### src/rtl/instr_packer.sv
// Packs decoded instruction fields into a 103-bit packet and buffers them in a
// DEPTH-entry FIFO with one-cycle latency, flush, and a sticky error vector.
module instr_packer #(
  parameter int DEPTH = 4
) (
  input  logic                       clk,
  input  logic                       rst_n,
  input  logic                       in_valid,
  output logic                       in_ready,
  input  logic [2:0]                 in_class,
  input  logic [31:0]                in_pred,
  input  logic [7:0]                 in_flags,
  input  logic [31:0]                in_imm,
  input  logic [7:0]                 in_opcode,
  input  logic [4:0]                 in_rs2,
  input  logic [4:0]                 in_rs1,
  input  logic [4:0]                 in_rd,
  input  logic [4:0]                 in_warp_id,
  output logic                       out_valid,
  input  logic                       out_ready,
  output logic [102:0]               out_pkt,
  input  logic                       flush,
  output logic [$clog2(DEPTH):0]     count,
  output logic [31:0]                err,
  input  logic                       err_clr
);

  localparam int PTR_W = $clog2(DEPTH);
  localparam int CNT_W = PTR_W + 1;
  localparam logic [CNT_W-1:0] DEPTH_C = CNT_W'(DEPTH);
  localparam logic [31:0] ERR_FMT  = 32'h0000_0004;
  localparam logic [31:0] ERR_OVFL = 32'h0000_0200;

  logic [102:0]     mem_q [DEPTH];
  logic [PTR_W-1:0] head_q, head_d;
  logic [PTR_W-1:0] tail_q, tail_d;
  logic [CNT_W-1:0] count_q, count_d;
  logic [31:0]      err_q, err_d;

  logic [102:0] pkt_d;
  logic         full, onehot, accept, write_req, do_write, pop;
  logic [31:0]  err_new;

  assign pkt_d = {in_warp_id, in_rd, in_rs1, in_rs2, in_opcode,
                  in_imm, in_flags, in_pred, in_class};

  assign onehot    = (in_class == 3'b001) || (in_class == 3'b010) || (in_class == 3'b100);
  assign full      = (count_q == DEPTH_C);
  assign in_ready  = !full && !flush;
  assign accept    = in_valid && in_ready;
  assign write_req = accept && onehot;
  // Overflow guard cannot fire while in_ready gates accept on the registered count.
  assign do_write  = write_req && !full;
  assign out_valid = (count_q != '0);
  assign pop       = out_valid && out_ready;

  assign out_pkt = mem_q[head_q];
  assign count   = count_q;
  assign err     = err_q;

  always_comb begin
    err_new = '0;
    if (accept && !onehot) err_new = err_new | ERR_FMT;
    if (write_req && full) err_new = err_new | ERR_OVFL;

    err_d   = (err_clr ? 32'h0 : err_q) | err_new;
    head_d  = head_q;
    tail_d  = tail_q;
    count_d = count_q;

    if (flush) begin
      head_d  = '0;
      tail_d  = '0;
      count_d = '0;
    end else begin
      if (do_write) tail_d = tail_q + PTR_W'(1);
      if (pop)      head_d = head_q + PTR_W'(1);
      case ({do_write, pop})
        2'b10:   count_d = count_q + CNT_W'(1);
        2'b01:   count_d = count_q - CNT_W'(1);
        default: count_d = count_q;
      endcase
    end
  end

  // ---- control state ----
  always_ff @(posedge clk) begin
    if (!rst_n) begin
      head_q  <= '0;
      tail_q  <= '0;
      count_q <= '0;
      err_q   <= '0;
    end else begin
      head_q  <= head_d;
      tail_q  <= tail_d;
      count_q <= count_d;
      err_q   <= err_d;
    end
  end

  // ---- storage (no reset) ----
  always_ff @(posedge clk) begin
    if (do_write) mem_q[tail_q] <= pkt_d;
  end

endmodule

### config.mk
export PLATFORM = asap7
export DESIGN_NAME = instr_packer
export DESIGN_NICKNAME = d
export VERILOG_FILES = /design/src/rtl/instr_packer.sv
export SDC_FILE = /design/constraint.sdc
export NUM_CORES = 1
export LEC_CHECK = 0
export BUFFER_PORTS_ARGS = -buffer_cell BUFx2_ASAP7_75t_R
export CELL_PAD_IN_SITES_DETAIL_PLACEMENT = 1
export CELL_PAD_IN_SITES_GLOBAL_PLACEMENT = 1
export CORE_MARGIN = 1.2
export CORE_UTILIZATION = 40
export CORNER = WC
export CTS_BUF_LIST = BUFx8_ASAP7_75t_R
export DETAILED_ROUTE_END_ITERATION = 6
export HOLD_SLACK_MARGIN = 15.0
export PLACE_DENSITY_LB_ADDON = 0.15
export SYNTH_ARGS = -nofsm -noshare
export SYNTH_HDL_FRONTEND = slang
export SYNTH_SLANG_ARGS = --single-unit
### constraint.sdc
# times in ps, capacitances in fF
create_clock -name clk -period 496 [get_ports clk]
set_clock_uncertainty 20 [all_clocks]
set_input_delay 99.2 -clock clk [delete_from_list [all_inputs] [get_ports clk]]
set_output_delay 99.2 -clock clk [all_outputs]
set_load 1 [all_outputs]
==> results.py, run 1 <==
metrics = {
    "layout": {
        "diodes": 0,
        "area.growth.synth_to_final_pct": 13.0,
        "drive_above_1_share_pct": 37.8,
        "layout.nets": 2899,
        "design_area_um2": 349,
    },
    "synthesis": {
        "ys_warn_count": 1,
        "synth_top_area_share_pct": 40.0,
        "seq_area_frac_synth_pct": 40.0,
        "netlist_top_cells_area": "DFFHQNx1, AND4x1, AO21x2",
        "avgSynthCellArea_um2": 0.122,
        "ys_ff_latch": 423,
        "synth_top_area_cell": "DFFHQNx1",
        "synthDistinctLibCells": 32,
        "synthCells": 2526,
        "syn_area_um2": 309,
    },
    "clocking": {
        "cts_buffer_depth": 3,
        "clk_latency_ps": 127,
        "cts_tree": "built",
        "root_buffer": "BUFx8",
        "path_clk_slew_ps": 22,
        "cts_num_sinks": 423,
        "ctsHtreeMaxLevel": 2,
        "cts_buffers": 55,
    },
    "status": {
        "failed_checks": "setup timing",
        "status": "complete, but fails checks",
    },
    "global_route": {
        "grt_pass1_wl_mm": 12.3,
        "track_usage_pct": 10.5,
        "grt_max_degree": 76,
        "grt_pass1_vias": 22446,
        "gr-total-overflow": 0,
    },
    "critical_path": {
        "worst_ep_required_time_ps": 377,
        "critPathCaptureType": "primary output",
        "r2r_cells": 7,
        "crit_fanout": 8,
        "start_kind": "flip-flop",
        "path_class": "reg2out",
        "crit_arrival_ps": 490,
    },
    "place": {
        "port_buffers": 218,
        "dp_hpwl_mm": 4.89,
        "dpl_worst_slack_ps": -27.8,
        "place_area_um2": 318,
        "gp_congestion": 0.537,
    },
    "timing": {
        "fin_crit_sh_pct": 123,
        "fmax_ghz": 1.64,
        "fin_ws_ps": -114,
        "period_minus_slack_ps": 610,
        "setup_viol_count_final": 103,
        "rsz0062_at_grt": "true",
        "hold_violations": 0,
        "slew_headroom_pct": 34.8,
        "slew_viol_final": 0,
        "tightest_slew_ps": 209,
    },
    "power_and_ir_drop": {
        "ir_drop_mv": 2.40,
        "power_leakage_nw": 4920,
        "p_per_area_mw_per_mm2": 5820,
    },
    "route": {
        "initialDrtViolationCount": 491,
        "wl_per_cell_um": 2.72,
        "dr.pass1.iters": 4,
        "vias": 24178,
        "ant_nets": 0,
        "via_per_inst": 7.84,
        "drt_wl_total_mm": 8.40,
        "route.detailed.drc": 0,
    },
    "floorplan": {
        "io_pins": 249,
        "core_area_um2": 763,
        "fp.dieH_um": 30.2,
        "start_util_pct": 40.5,
        "die-area_um2": 911,
        "dieWidth_um": 30.2,
        "rows": 102,
    },
    "job": {
        "max-cap-violations": 0,
    },
    "hold_path": {
        "hp-class": "in2reg",
        "hold_path_depth": 4,
    },
}
==> through the flow <==
stage | hold slack, ps | util, % | instances | setup TNS, ps | power [W]
CTS | 25.9 | 44.7 | 3056 | -11206 | 0.00203
global placement | 68.4 | 41.6 | 2851 | -4513 | 0.00135
finish | 35.4 | 45.7 | 3085 | -10713 | 0.00203
global route | 23.9 | 45.7 | 3085 | -12886 | 0.00209
detailed placement | 68.2 | 41.6 | 2851 | -6796 | 0.00136
floorplan | 71.2 | - | 2555 | 0 | 0.00125
==> worst max-delay path, cell delays in order (launching register included) <==
cell and delay [ps]:
DFFHQNx3 122, BUFx12f 44, BUFx12f 34, BUFx12f 35, OA211x2 49, AO21x1 42
BUFx3 32
==> layout by cell type (no fill, tap or decap), drive strengths merged, types with 7 or more instances in the layout <==
| cell | instances |
|---|---|
| TIELO | 30 |
| AND3 | 8 |
| BUF | 530 |
| NAND2 | 106 |
| AND2 | 7 |
| DFFHQN | 423 |
| INV | 452 |
| OA211 | 105 |
| AO21 | 619 |
| NOR2 | 105 |
| AND4 | 416 |
==> final timing paths <==
| path | to | slack, ps | startpoint |
|---|---|---|---|
| min | count[0]$_SDFFE_PP0P_ | 35 | out_ready |
| min reg2reg | mem_q[0][72]$_DFFE_PP_ | 78 | mem_q[0][72]$_DFFE_PP_ |
| max | out_pkt[16] | -114 | flip-flop |
| max reg2reg | mem_q[3][25]$_DFFE_PP_ | 26 | count[0]$_SDFFE_PP0P_ |
==> timing repair <==
action,4_1_cts,5_1_grt
gates resized for setup,55,142
hold buffers,104,0
hold endpoints to repair,402,0
gates cloned,0,20
setup buffers,5,9
setup endpoints to repair,104,104
pin swaps,5,16
==> synth_stat cells (all sizes together) <==
master and instances:
AND2 7, AND3 8, AND4 416, AND5 3, AO21 619, AO211 1, AO221 1, AO31 1
AOI21 3, AOI22 1, BUF 282, DFFHQN 423, INV 426, NAND2 106, NAND3 4, NOR2 105
OA21 4, OA211 105, OAI21 1, OAI22 1, OR2 2, OR3 2, OR4 2, TIELO 1
XOR2 2
==> registers in the layout (all words and copies together) (netlist names), named ones only <==
signal  flops
head_q      2
count       3
mem_q     412
tail_q      2
err         2
==> metal layers <==
| layer | up-vias | track usage [%] | routed length (µm) |
|---|---|---|---|
| M7 | - | 0 | 0 |
| M1 | 9105 | - | - |
| M2 | 13572 | 25.5 | 3550 |
| M6 | 0 | 0 | 0 |
| M5 | 0 | 2.04 | 233 |
| M4 | 225 | 2.34 | 667 |
| M3 | 1276 | 21.2 | 3950 |
==> kinds of logic (layout without fill, tap and decap cells) <==
logic type	count (synthesis)	in the layout	share of synthesized area [%]
DFF	423	423	40.0
buffers and inverters	708	982	15.1
and+or+nand+nor	655	655	20.8
xor gates and xnor gates	2	2	0.109
AOI/OAI and AO/OA	737	737	24.0
other	1	30	0.0142
==> where the power goes <==
part,leakage (nW),internal [W],switching [W]
clock network,243,0.000380,0.000294
logic,3540,0.000221,0.000181
registers,1130,0.000919,0.0000295
==> cell type report <==
type	count	area, µm²
inverters	426	18.7
repair buffers	460	45.5
multi-input cells	1394	139
fillers	5070	414
well taps	256	7.46
tie cells	30	1.31
flip-flops and latches	423	123
clock inverters	26	1.25
clock buffers	70	12.2
(Power assumes the default switching activity.)
==> run 2, diff against run 1 <==
--- a/config.mk
+++ b/config.mk
@@ -6,10 +6,11 @@
 export NUM_CORES = 1
 export LEC_CHECK = 0
 export BUFFER_PORTS_ARGS = -buffer_cell BUFx2_ASAP7_75t_R
+export CAP_MARGIN = 10
 export CELL_PAD_IN_SITES_DETAIL_PLACEMENT = 1
-export CELL_PAD_IN_SITES_GLOBAL_PLACEMENT = 1
+export CELL_PAD_IN_SITES_GLOBAL_PLACEMENT = 2
 export CORE_MARGIN = 1.2
-export CORE_UTILIZATION = 40
+export CORE_UTILIZATION = 39
 export CORNER = WC
 export CTS_BUF_LIST = BUFx8_ASAP7_75t_R
 export DETAILED_ROUTE_END_ITERATION = 6
==> run 2 against run 1 <==
Against the previous run:
- the flow still finishes with violations (setup timing)
- setup slack worse by 7.7 ps
- via count decreased by 1.2%
- hold slack got worse by 2.4 ps
- largest cell class unchanged
- critical path depth stayed put
==> results.py, run 2 (synthesized netlist as in run 1, its figures left out) <==
metrics = {
    "layout": {
        "top_register": "mem_q",
        "largest_register_ffs": 412,
        "post-route-util_pct": 44.8,
        "final_common_cell": "INVx1",
        "final_cell_mix": "INVx1, DFFHQNx1, AND4x1",
        "drive_above_1_share_pct": 37.6,
        "diodes": 0,
        "layout.nets": 2906,
        "fin_cells": 3093,
        "area.growth.synth_to_final_pct": 13.3,
    },
    "critical_path": {
        "slowest_delay_ps": 121,
        "path_class": "reg2out",
        "crit_chain": "BUFx12f > BUFx12f > BUFx12f > OA211x2 > AO21x1 > BUFx3",
        "critPathCaptureType": "primary output",
        "crit_arrival_ps": 498,
        "worst_ep_required_time_ps": 377,
        "start_kind": "flip-flop",
        "crit_top_cell": "BUFx12f",
        "worst-path-buf-inv": 4,
        "crit_fanout": 7,
        "path_delay_family": "buffers and inverters",
        "slowest_stage": "DFFHQNx3",
    },
    "floorplan": {
        "die-area_um2": 932,
        "io_pins": 249,
        "dieWidth_um": 30.5,
        "fp.dieH_um": 30.5,
        "core_area_um2": 781,
        "start_util_pct": 39.5,
        "rows": 103,
    },
    "global_route": {
        "track_usage_pct": 10.6,
        "grt_max_degree": 87,
        "grt_pass1_vias": 22546,
        "grt_pass1_wl_mm": 12.7,
        "gr-total-overflow": 0,
    },
    "clocking": {
        "cts_num_sinks": 423,
        "cts_buffers": 55,
        "path_clk_slew_ps": 22,
        "clk_latency_ps": 127,
        "ctsHtreeMaxLevel": 2,
        "root_buffer": "BUFx8",
        "cts_tree": "built",
        "cts_buffer_depth": 3,
    },
    "place": {
        "dp_cells": 2852,
        "dpl_worst_slack_ps": -21.7,
        "gp_congestion": 0.531,
        "dp_hpwl_mm": 4.95,
        "port_buffers": 218,
    },
    "timing": {
        "fin_ws_ps": -121,
        "fmax_ghz": 1.62,
        "holdWs_ps": 33.0,
        "fin_crit_sh_pct": 124,
        "slew_headroom_pct": 37.6,
        "hold_violations": 0,
        "slew_viol_final": 0,
        "period_minus_slack_ps": 617,
        "setup_viol_count_final": 103,
        "rsz0062_at_grt": "true",
        "tightest_slew_ps": 200,
    },
    "route": {
        "drt_wl_total_mm": 8.63,
        "via_per_inst": 7.72,
        "m3WireLength_mm": 4.17,
        "wl_m4_um": 631,
        "route.detailed.drc": 0,
        "vias": 23877,
        "wl_per_cell_um": 2.79,
        "ant_nets": 0,
        "initialDrtViolationCount": 457,
        "m2_length_mm": 3.61,
        "dr.pass1.iters": 4,
    },
    "status": {
        "status": "complete, but fails checks",
        "failed_checks": "setup timing",
    },
    "hold_path": {
        "hp-class": "in2reg",
    },
    "power_and_ir_drop": {
        "fin_total_pwr_w": 0.00199,
        "ir_drop_mv": 2.22,
        "p_per_area_mw_per_mm2": 5690,
        "power_leakage_nw": 4980,
    },
    "job": {
        "max-cap-violations": 0,
    },
}
run 2: final timing paths:
| check | startpoint | end | slack, ps | depth (start not counted) |
|---|---|---|---|---|
| worst max-delay path | flip-flop | out_pkt[102] | -121 | 6 |
| worst min-delay path | rst_n | err[2]$_SDFF_PN0_ | 33 | 3 |
| worst max register to register | count[0]$_SDFFE_PP0P_ | mem_q[2][91]$_DFFE_PP_ | 6 | 7 |
| worst min register to register | mem_q[0][71]$_DFFE_PP_ | mem_q[0][71]$_DFFE_PP_ | 79 | 2 |
run 2: layer usage:
layer,global-route usage (%),up-vias,share of wire (%)
M1,-,9118,-
M7,0,-,0
M2,25.3,13458,42
M4,2.47,229,7.3
M3,22.0,1072,48
M5,1.84,0,2.5
M6,0,0,0
run 2: where the power goes:
group / switching, W / internal [W] / total [W]
combinational: 0.000182 / 0.000221 / 0.000407
sequential: 0.0000296 / 0.000919 / 0.000949
clock: 0.000289 / 0.000343 / 0.000633
total: 0.000501 / 0.00148 / 0.00199
run 2: per-stage QoR:
step           TNS (ps)  area (µm²)
3_3_place_gp      -3496         317
4_1_cts          -11811         343
5_1_grt          -13357         350
3_5_place_dp      -4468         317
2_1_floorplan         0         310
6_report         -11197         350
run 2: final cells by class:
cell class                 instances  area (µm²)
clock buffer                      63        11.0
tap                              258        7.52
tie                               30        1.31
inverter                         426        18.7
clock inverter                    32        1.41
fill                            5120         431
multi-input combinational       1394         139
sequential                       423         123
timing repair buffer             466        47.4
timing repair inverter             1      0.0875
run 2: worst reg2reg max path, stage by stage (launching register included):
cell and delay [ps]:
DFFHQNx1 82, BUFx2 38, NAND2x1 21, OA211x2 48
BUFx6f 40, BUFx8 72, AND4x1 120, AO21x2 28
run 2: what timing repair did:
action,4_1_cts,5_1_grt
cloned,13,17
hold buffers,104,0
endpoints found under the setup margin,104,157
setup buffers,8,4
pin swaps,2,38
hold endpoints to repair,402,0
gates resized for setup,118,110
==> run 3, diff against run 2 <==
--- a/config.mk
+++ b/config.mk
@@ -10,7 +10,7 @@
 export CELL_PAD_IN_SITES_DETAIL_PLACEMENT = 1
 export CELL_PAD_IN_SITES_GLOBAL_PLACEMENT = 2
 export CORE_MARGIN = 1.2
-export CORE_UTILIZATION = 39
+export CORE_UTILIZATION = 40
 export CORNER = WC
 export CTS_BUF_LIST = BUFx8_ASAP7_75t_R
 export DETAILED_ROUTE_END_ITERATION = 6
==> constraint.sdc (replaced) <==
# times in ps, capacitances in fF
create_clock -name clk -period 740 [get_ports clk]
set_clock_uncertainty 20 [all_clocks]
set_input_delay 111 -clock clk [delete_from_list [all_inputs] [get_ports clk]]
set_output_delay 111 -clock clk [all_outputs]
set_load 1 [all_outputs]
==> run 3 against run 2 <==
Against the previous run:
- critical path type unchanged
- the run ends with slew limit unresolved
- setup slack better by 150 ps
- die area fell by 2.3%
- critical endpoint is now out_pkt[90]
- wire length shrank 6.2%
==> results.py, run 3 (synthesized netlist as in run 1, its figures left out) <==
metrics = {
    "layout": {
        "largest_register_ffs": 412,
        "fin_cells": 2934,
        "area.growth.synth_to_final_pct": 6.02,
        "layout.nets": 2751,
        "fillers": 4979,
        "top_register": "mem_q",
        "final_cell_mix": "INVx1, DFFHQNx1, AND4x1",
        "drive_above_1_share_pct": 34.2,
        "diodes": 0,
        "final_common_cell": "INVx1",
    },
    "status": {
        "failed_checks": "slew limit",
        "status": "complete, but fails checks",
    },
    "timing": {
        "fin_crit_sh_pct": 95.5,
        "finalSetupTns_ps": 0,
        "fmax_ghz": 1.42,
        "hold_violations": 0,
        "rsz0062_at_grt": "false",
        "tightest_slew_ps": 331,
        "slew_headroom_pct": -3.43,
        "setup_viol_count_final": 0,
        "slew_viol_final": 23,
        "period_minus_slack_ps": 707,
    },
    "route": {
        "wl_m4_um": 648,
        "top_layer": "M5",
        "initialDrtViolationCount": 446,
        "dr.pass1.iters": 4,
        "via_per_inst": 7.79,
        "m2_length_mm": 3.39,
        "drt_wl_total_mm": 8.10,
        "ant_nets": 0,
        "route.detailed.drc": 0,
        "m3WireLength_mm": 3.80,
        "vias": 22861,
        "wl_per_cell_um": 2.76,
    },
    "power_and_ir_drop": {
        "power_leakage_nw": 4320,
        "p_per_area_mw_per_mm2": 4070,
        "ir_drop_mv": 1.49,
    },
    "clocking": {
        "cts-resized-gates": 0,
        "clk_latency_ps": 127,
        "cts_num_sinks": 423,
        "cts_tree": "built",
        "root_buffer": "BUFx8",
        "path_clk_slew_ps": 22,
        "cts_buffer_depth": 3,
        "cts_buffers": 55,
        "ctsHtreeMaxLevel": 2,
    },
    "floorplan": {
        "fp.dieH_um": 30.2,
        "start_util_pct": 40.5,
        "rows": 102,
        "io_pins": 249,
        "core_area_um2": 763,
        "dieWidth_um": 30.2,
        "die-area_um2": 911,
    },
    "global_route": {
        "track_usage_pct": 10.3,
        "gr-total-overflow": 0,
        "grt_max_degree": 110,
        "grt_pass1_vias": 21562,
        "grt_pass1_wl_mm": 12.0,
    },
    "critical_path": {
        "worst_ep_required_time_ps": 609,
        "crit_arrival_ps": 576,
        "crit_fanout": 69,
        "critPathCaptureType": "primary output",
        "slowest_delay_ps": 147,
        "crit_chain": "BUFx5 > AO21x1 > BUFx2",
        "slowest_stage": "DFFHQNx3",
        "path_delay_family": "flip-flops",
        "path_class": "reg2out",
        "start_kind": "flip-flop",
        "worst-path-buf-inv": 2,
    },
    "place": {
        "dp_hpwl_mm": 4.56,
        "dp_cells": 2795,
        "gp_congestion": 0.530,
        "port_buffers": 218,
    },
    "job": {
        "max-cap-violations": 0,
    },
    "hold_path": {
        "hp-class": "in2reg",
    },
}
[run 3: cell types whose count changed in the layout (fill, tap and decap cells not counted), moves of 6 or more]
| cell | delta |
|---|---|
| INVx1 | -8 |
| BUFx5 | +8 |
| BUFx12f | -40 |
| BUFx3 | -82 |
| BUFx6f | -33 |
| BUFx4f | -6 |
[run 3: metal layers]
layer	global-route usage, %	vias up
M3	20.8	1033
M6	0	0
M4	2.77	217
M7	0	-
M5	2.27	0
M2	24.5	12804
M1	-	8807
[run 3: what timing repair did]
| action | CTS | global route |
|---|---|---|
| setup buffers | 0 | 0 |
| setup endpoints to repair | 0 | 0 |
| hold buffers | 13 | 33 |
| endpoints found under the hold margin | 21 | 71 |
[run 3: path summary, 6_finish.rpt]
check,slack (ps),to,depth (start not counted),startpoint
worst min register to register,78,mem_q[0][68]$_DFFE_PP_,2,mem_q[0][68]$_DFFE_PP_
worst max-delay path,33,out_pkt[90],3,flip-flop
worst max register to register,161,mem_q[0][29]$_DFFE_PP_,5,count[0]$_SDFFE_PP0P_
worst min-delay path,24,mem_q[3][8]$_DFFE_PP_,3,in_pred[5]
[run 3: final cells by class]
type	instances	area (µm²)	share of cell area, %
tie cells	30	1.31	0.401
inverters	426	18.7	5.71
clock inverters	24	1.09	0.334
multi-input cells	1394	139	42.4
repair buffers	312	24.6	7.51
clock buffers	69	12.1	3.69
flip-flops and latches	423	123	37.7
well taps	256	7.46	2.28
[run 3: worst reg2reg max path, stage delays in order (launching register included)]
cell      delay [ps]
DFFHQNx1         113
NAND2x1           43
OA211x2           99
BUFx3            139
AND4x1           113
AO21x2            27
[run 3: report_power, final]
part / internal, W / switching [W]
combinational: 0.000132 / 0.000117
sequential: 0.000616 / 0.0000198
clock: 0.000250 / 0.000193
[run 3: per-stage QoR]
step	instance area, µm²	setup slack, ps	power (W)	utilization, %	hold slack [ps]
6_report	327	33.3	0.00133	42.9	24.3
5_1_grt	327	24.7	0.00138	42.9	15.0
4_1_cts	325	43.7	0.00134	42.6	15.1
3_5_place_dp	311	96.9	0.000904	40.7	71.4
3_3_place_gp	311	102	0.000901	40.7	68.5
2_1_floorplan	310	287	0.000842	-	71.2
